## src/rtl/pc_redirect_unit_pkg.sv

```systemverilog
// ============================================================================
// Module : pc_redirect_unit_pkg
// Brief  : Shared widths, flush bit indices, FSM encoding and helpers for the
//          fetch PC redirect unit.
// Rev    : 1.0
// ============================================================================
`default_nettype none

package pc_redirect_unit_pkg;

    localparam int unsigned XLEN = 32;
    localparam logic [XLEN-1:0] RESET_PC_DEFAULT = 32'h0000_0000;

    // Flush vector bit positions, youngest pipeline register first
    localparam int unsigned FL_IFID  = 0;
    localparam int unsigned FL_IDEX  = 1;
    localparam int unsigned FL_EXMEM = 2;

    typedef enum logic [0:0] {
        ST_RUN  = 1'b0,
        ST_HOLD = 1'b1
    } state_t;

    function automatic logic is_misaligned(input logic [XLEN-1:0] addr);
        return addr[1:0] != 2'b00;
    endfunction

endpackage

`default_nettype wire

```

## src/rtl/pc_redirect_unit_pending_reg.sv

```systemverilog
// ============================================================================
// Module : pc_pending_reg
// Brief  : Holds a redirect target that could not be applied because the
//          instruction memory was busy.
// Rev    : 1.0
// ============================================================================
`default_nettype none

module pc_pending_reg
    import pc_redirect_unit_pkg::*;
#(
    parameter int unsigned WIDTH = XLEN
) (
    input  logic             clk,
    input  logic             reset,
    input  logic             load,
    input  logic             clear,
    input  logic [WIDTH-1:0] load_addr,
    output logic [WIDTH-1:0] pend_addr,
    output logic             pend_valid
);

    // Load takes precedence so a fresh redirect is never lost to a clear
    always_ff @(posedge clk or posedge reset) begin
        if (reset) begin
            pend_addr  <= '0;
            pend_valid <= 1'b0;
        end else if (load) begin
            pend_addr  <= load_addr;
            pend_valid <= 1'b1;
        end else if (clear) begin
            pend_valid <= 1'b0;
        end
    end

endmodule

`default_nettype wire

```

## src/rtl/pc_redirect_unit.sv

```systemverilog
// ============================================================================
// Module : pc_redirect_unit
// Brief  : Owns the fetch PC, applies jump/branch redirects (immediately or
//          via a pending register) and drives the wrong-path flush vector.
//          Optional misaligned-target trap: define PC_ALIGN_CHECK_EN.
// Rev    : 1.0
// ============================================================================
`default_nettype none

module pc_redirect_unit
    import pc_redirect_unit_pkg::*;
#(
    parameter logic [XLEN-1:0] RESET_PC    = RESET_PC_DEFAULT,
    parameter int unsigned     FLUSH_DEPTH = 3,
    parameter logic [XLEN-1:0] PC_STEP     = 32'd4
) (
    input  logic                   clk,
    input  logic                   reset,
    input  logic                   pcsrc,
    input  logic [XLEN-1:0]        addr_in,
    input  logic                   stall,
    input  logic                   imem_ready,
    output logic [XLEN-1:0]        pc,
    output logic [XLEN-1:0]        pc_plus4,
    output logic                   fetch_valid,
    output logic [FLUSH_DEPTH-1:0] flush,
    output logic                   redirect_pending
`ifdef PC_ALIGN_CHECK_EN
    ,
    input  logic [XLEN-1:0]        trap_vec,
    output logic                   misalign_trap
`endif
);

    state_t            state;
    logic [XLEN-1:0]   pend_addr;
    logic              pend_valid;
    logic              pend_load;
    logic              pend_clear;
    logic              squash;
    logic [XLEN-1:0]   target;
    logic              target_bad;
    logic [XLEN-1:0]   load_pc;

    assign pc_plus4 = pc + PC_STEP;

    assign pend_load  = (state == ST_RUN)  && pcsrc && !imem_ready;
    assign pend_clear = (state == ST_HOLD) && imem_ready;

    pc_pending_reg #(
        .WIDTH (XLEN)
    ) u_pending (
        .clk        (clk),
        .reset      (reset),
        .load       (pend_load),
        .clear      (pend_clear),
        .load_addr  (addr_in),
        .pend_addr  (pend_addr),
        .pend_valid (pend_valid)
    );

    assign redirect_pending = pend_valid;

    // The target being applied this edge: live request in RUN, latched one in HOLD
    assign target = (state == ST_HOLD) ? pend_addr : addr_in;

`ifdef PC_ALIGN_CHECK_EN
    assign target_bad = is_misaligned(target);
    assign load_pc    = target_bad ? trap_vec : target;
`else
    assign target_bad = 1'b0;
    assign load_pc    = target;
`endif

    always_ff @(posedge clk or posedge reset) begin
        if (reset) begin
            pc    <= RESET_PC;
            state <= ST_RUN;
        end else begin
            case (state)
                ST_RUN: begin
                    if (pcsrc && imem_ready) begin
                        pc <= load_pc;
                    end else if (pcsrc) begin
                        state <= ST_HOLD;
                    end else if (!stall && imem_ready) begin
                        pc <= pc_plus4;
                    end
                end
                ST_HOLD: begin
                    // Redirect outranks both new requests and the hazard hold
                    if (imem_ready) begin
                        pc    <= load_pc;
                        state <= ST_RUN;
                    end
                end
                default: state <= ST_RUN;
            endcase
        end
    end

`ifdef PC_ALIGN_CHECK_EN
    logic load_edge;
    assign load_edge = ((state == ST_RUN) && pcsrc && imem_ready) || pend_clear;

    always_ff @(posedge clk or posedge reset) begin
        if (reset) begin
            misalign_trap <= 1'b0;
        end else begin
            misalign_trap <= load_edge && target_bad;
        end
    end
`else
    logic unused_bad;
    assign unused_bad = target_bad;
`endif

    assign squash = !reset && ((state == ST_HOLD) || pcsrc);

    for (genvar i = 0; i < FLUSH_DEPTH; i++) begin : g_flush
        assign flush[i] = squash;
    end

    assign fetch_valid = !reset && (state == ST_RUN) && !pcsrc && !stall && imem_ready;

endmodule

`default_nettype wire

```

## config.mk

```make
export PLATFORM = ihp-sg13g2
export DESIGN_NAME = pc_redirect_unit
export DESIGN_NICKNAME = d
export VERILOG_FILES = /design/src/rtl/pc_redirect_unit_pkg.sv /design/src/rtl/pc_redirect_unit_pending_reg.sv /design/src/rtl/pc_redirect_unit.sv
export SDC_FILE = /design/constraint.sdc
export NUM_CORES = 1
export LEC_CHECK = 0
export ABC_AREA = 1
export BUFFER_PORTS_ARGS = -buffer_cell sg13g2_buf_2
export CORE_MARGIN = 25
export CORE_UTILIZATION = 52
export CTS_CLUSTER_SIZE = 5
export DETAILED_ROUTE_END_ITERATION = 8
export GPL_TIMING_DRIVEN = 0
export MAX_ROUTING_LAYER = Metal4
export PLACE_DENSITY = 0.84
export SYNTH_ARGS = -nofsm -noshare
export SYNTH_HDL_FRONTEND = slang
export SYNTH_SLANG_ARGS = --single-unit
```

## constraint.sdc

```tcl
create_clock -name clk -period 3.29 [get_ports clk]
set_clock_uncertainty 0.1 [all_clocks]
set_input_delay 0.658 -clock clk [delete_from_list [all_inputs] [get_ports clk]]
set_output_delay 0.658 -clock clk [all_outputs]
set_load 0.01 [all_outputs]
```

==> impl_table.tex <==
\begin{tabular}{lr}
\hline
Metric & Value \\
\hline
\multicolumn{2}{l}{\textbf{Synth}} \\
\quad Leading area contributor after synthesis & sg13g2\_dfrbpq\_1 \\
\quad Dominant register cell in the synthesized netlist & sg13g2\_dfrbpq\_1 \\
\quad Number of distinct library cell variants in the gate-level netlist after synthesis & 21 \\
\quad Synth top area cells & sg13g2\_dfrbpq\_1 (53\%), sg13g2\_mux2\_1 (7.8\%), sg13g2\_a22oi\_1 (6.6\%) \\
\quad Synthesized instance count & 356 \\
\quad Register area share after synthesis & 53.21\% \\
\quad Most frequent cells after synthesis & sg13g2\_dfrbpq\_1 (66), sg13g2\_inv\_1 (48), sg13g2\_a22oi\_1 (37) \\
\quad Most numerous cell in the Yosys netlist & sg13g2\_dfrbpq\_1 \\
\quad Syn. warnings & 1 \\
\quad Net count after synthesis & 393 \\
\quad Mean cell area of the mapped netlist & 17.07 µm² \\
\quad Yosys reg bits & 66 \\
\quad Summed instance area of the synthesized netlist & 6078 µm² \\
\quad Top-area cell type share of the netlist area & 53.21\% \\
\multicolumn{2}{l}{\textbf{Route}} \\
\quad Final WL & 16260 µm \\
\quad Drt pass-1 iters & 4 \\
\quad Routed wire length per instance & 30.45 µm \\
\quad Via count & 3261 \\
\quad Sum of routed wire segments on Metal2 & 8351 µm \\
\quad Antenna Violating Nets Remaining & 0 \\
\quad Via-per-instance ratio & 6.107 \\
\quad Initial DRC Count & 319 \\
\quad DRC violation count after routing & 0 \\
\quad Routed length on Metal3 & 7135 µm \\
\quad Metal4 WL & 774 µm \\
\multicolumn{2}{l}{\textbf{Layout}} \\
\quad Layout filler cell count & 550 \\
\quad Share of cells above drive strength 1 & 25.66\% \\
\quad Antenna cells & 0 \\
\quad Multi-input gate area & 2417 µm² \\
\quad Area occupied by registers & 3241 µm² \\
\quad NumNets Final & 559 \\
\quad Area Growth Syn to Fin & 28.66\% \\
\quad Fraction of the core area covered by cells at the end of the flow & 68.72\% \\
\multicolumn{2}{l}{\textbf{CTS}} \\
\quad Clk Latency, worst-skew pair & 340 ps \\
\quad Clock root cell & sg13g2\_buf\_4 \\
\quad Number of buffers created by CTS & 17 \\
\quad Clock tree from TritonCTS & built \\
\quad Buffer depth of the longest clock path & 2 \\
\quad Clock H-tree levels & 4 \\
\quad Count of hold buffers inserted by post-cts repair & 0 \\
\quad CTS clock-pin slew for the worst setup and hold paths & 40 ps \\
\quad Number of clock sinks & 66 \\
\multicolumn{2}{l}{\textbf{Global routing}} \\
\quad Leftover overflow at the end of global routing & 0 \\
\quad Overall Global Routing Usage & 12.36\% \\
\quad Maximum number of pins on one net before global-route repair & 17 \\
\quad Initial antenna violation count & 0 \\
\quad Vias in the first global route & 3401 \\
\quad Wire length of the first global-routing pass & 24060 µm \\
\multicolumn{2}{l}{\textbf{Setup path}} \\
\quad Number of buffer and inverter stages on the critical path & 2 \\
\quad Worst-case register-to-register setup slack & 1070 ps \\
\quad Startpoint of the worst-slack reg-to-reg timing path & pc[2]\$\_DFFE\_PP0P\_ \\
\quad Depth of the most critical reg-to-reg path & 15 \\
\quad Crit-path cells & nand2\_2 > nor3\_2 > nand4\_1 > nor3\_2 > nand4\_1 > buf\_2 > nor3\_2 > nand3\_1 > nor3\_2 > nand3\_1 > nor3\_2 > nand3\_1 > and2\_1 > buf\_2 \\
\quad Largest stage delay on the critical path & 190 ps \\
\quad Crit Path Max Fanout & 3 \\
\quad CP startpoint kind & flop \\
\quad Number of logic stages on the critical path including buffering & 14 \\
\quad CP max-delay cell & sg13g2\_dfrbpq\_2 \\
\quad Worst Setup End Kind & primary output \\
\quad Cell repeated most along the worst path & sg13g2\_nor3\_2 \\
\quad Critical Path AT & 2290 ps \\
\quad CP delay by family, top & simple AND/OR/NAND/NOR gates \\
\quad Worst R2R End & pc[31]\$\_DFFE\_PP0P\_ \\
\quad Required arrival time at the worst endpoint & 2530 ps \\
\quad Kind of critical path & reg2out \\
\multicolumn{2}{l}{\textbf{Placed design}} \\
\quad Number of port buffers & 105 \\
\quad Estimated wirelength of the detail-placed design & 12890 µm \\
\quad Final Wtd Congestion & 0.6819 \\
\multicolumn{2}{l}{\textbf{Pwr}} \\
\quad Power per cell area & 310.6 nW/µm² \\
\quad Worst vdd rail ir drop & 2922 µV \\
\quad LEAKAGE & 276.2 nW \\
\multicolumn{2}{l}{\textbf{Hold path}} \\
\quad Hold path startpoint & u\_pending.pend\_valid\$\_DFFE\_PP0P\_ \\
\quad Hold Path Depth & 2 \\
\quad Class of the most critical hold timing path & reg2reg \\
\quad Worst min-delay path endpoint & u\_pending.pend\_valid\$\_DFFE\_PP0P\_ \\
\multicolumn{2}{l}{\textbf{Run status}} \\
\quad Run status & finished with violations \\
\quad Violated checks & fanout limit \\
\multicolumn{2}{l}{\textbf{Job}} \\
\quad Max capacitance violation total & 0 \\
\multicolumn{2}{l}{\textbf{Floorplanning}} \\
\quad TAP cells & 0 \\
\quad Die Y-Extent & 158.1 µm \\
\quad Floorplan row count & 28 \\
\quad Core Area & 11380 µm² \\
\quad Total Die Area & 25000 µm² \\
\quad Effective utilization at floorplan & 53.41\% \\
\quad Number of placed I/O pins & 106 \\
\quad Horizontal extent of the die & 158.1 µm \\
\multicolumn{2}{l}{\textbf{STA}} \\
\quad Share of the cycle needed by the critical path after routing & 92.56\% \\
\quad Setup TNS & 0 ps \\
\quad Unrepaired setup endpoints after global routing & yes \\
\quad Final Hold Violating Endpoints & 0 \\
\quad Endpoints failing setup & 0 \\
\quad Normalized max-slew margin & 83.56\% \\
\quad Post-layout minimum cycle time & 3045 ps \\
\quad Worst-Margin Slew & 412.2 ps \\
\quad Max-fanout violation count & 1 \\
\quad Final count of pins violating max slew & 0 \\
\quad FMAX & 328.4 MHz \\
\hline
\end{tabular}
-- layer usage --
metal	up-vias	track usage (%)	part of all wire, %
Metal5	-	-	0
Metal2	1517	21.88	51
Metal3	105	13.94	44
Metal1	1639	-	-
Metal4	0	0.7802	4.8
-- worst reg2reg max path, delay by kind of cell, from the launching register on --
kind / cells / stage delay, ps
flip-flops: 1 / 190
AND/OR/NAND/NOR: 13 / 1590
buffers and inverters: 1 / 120
AO/OA/AOI/OAI: 1 / 110
-- where the power goes --
| group | internal, mW | total, mW | switching, mW |
|---|---|---|---|
| registers | 1.26 | 1.33 | 0.0711 |
| logic | 0.212 | 0.476 | 0.263 |
| clock network | 0.379 | 0.620 | 0.241 |
| total | 1.85 | 2.43 | 0.575 |
-- kinds of logic after synthesis --
| logic type | Yosys count | synth area share, % |
|---|---|---|
| AOI/OAI and AO/OA | 104 | 17.86 |
| xor gates and xnor gates | 17 | 4.061 |
| buffers and inverters | 71 | 7.046 |
| DFF | 66 | 53.21 |
| muxes | 26 | 7.763 |
| and+or+nand+nor | 72 | 10.06 |
-- placed cells by master, fill, tap and decap left out, drive strengths merged, types with 2 or more instances in the layout --
| master | count |
|---|---|
| a21oi | 25 |
| a221oi | 13 |
| a22oi | 37 |
| and2 | 4 |
| buf | 187 |
| dfrbpq | 66 |
| inv | 62 |
| mux2 | 26 |
| nand2 | 34 |
| nand3 | 5 |
| nand4 | 2 |
| nor2 | 16 |
| nor2b | 3 |
| nor3 | 7 |
| o21ai | 29 |
| xnor2 | 15 |
| xor2 | 2 |
-- state kept, by name, indices dropped and copies added, names as in the netlist --
| name | flops |
|---|---|
| pc | 32 |
| u_pending.pend_addr | 32 |
| state | 1 |
| u_pending.pend_valid | 1 |
-- cell type report --
type | count | area share (%)
flip-flops and latches | 66 | 41.44
inverters | 48 | 3.434
repair buffers | 147 | 16.10
plain buffers | 23 | 2.135
clock buffers | 17 | 5.012
multi-input cells | 219 | 30.90
clock inverters | 14 | 0.9745
-- through the flow --
step           std cells  cell area, µm²  hold slack (ps)  setup slack [ps]  power (mW)
5_1_grt              534            7820            213.3            -24.14       2.530
6_report             534            7820            198.0             244.8       2.429
3_3_place_gp         461            7031            177.4            -209.8       1.780
2_1_floorplan        356            6078            169.1             457.9       1.572
4_1_cts              530            7778            193.7             11.16       2.426
3_5_place_dp         490            7241            184.3            -359.7       1.810
-- repair_timing --
action | in CTS | in global routing
pin swaps | 9 | 11
setup buffers | 9 | 4
endpoints found under the setup margin | 13 | 7
resized for setup | 1 | 6
-- worst max-delay path by stage --
stage	start	to	slack (ps)
5_1_grt	pc[2]$_DFFE_PP0P_	pc_plus4[31]	-20
4_1_cts	pc[3]$_DFFE_PP0P_	pc_plus4[31]	10
2_1_floorplan	pc[3]$_DFFE_PP0P_	pc_plus4[31]	460
3_3_place_gp	pc[2]$_DFFE_PP0P_	pc_plus4[31]	-210
6_report	pc[2]$_DFFE_PP0P_	pc_plus4[31]	240
3_5_place_dp	pc[2]$_DFFE_PP0P_	pc_plus4[31]	-360
Power figures use the tool's default switching activity.
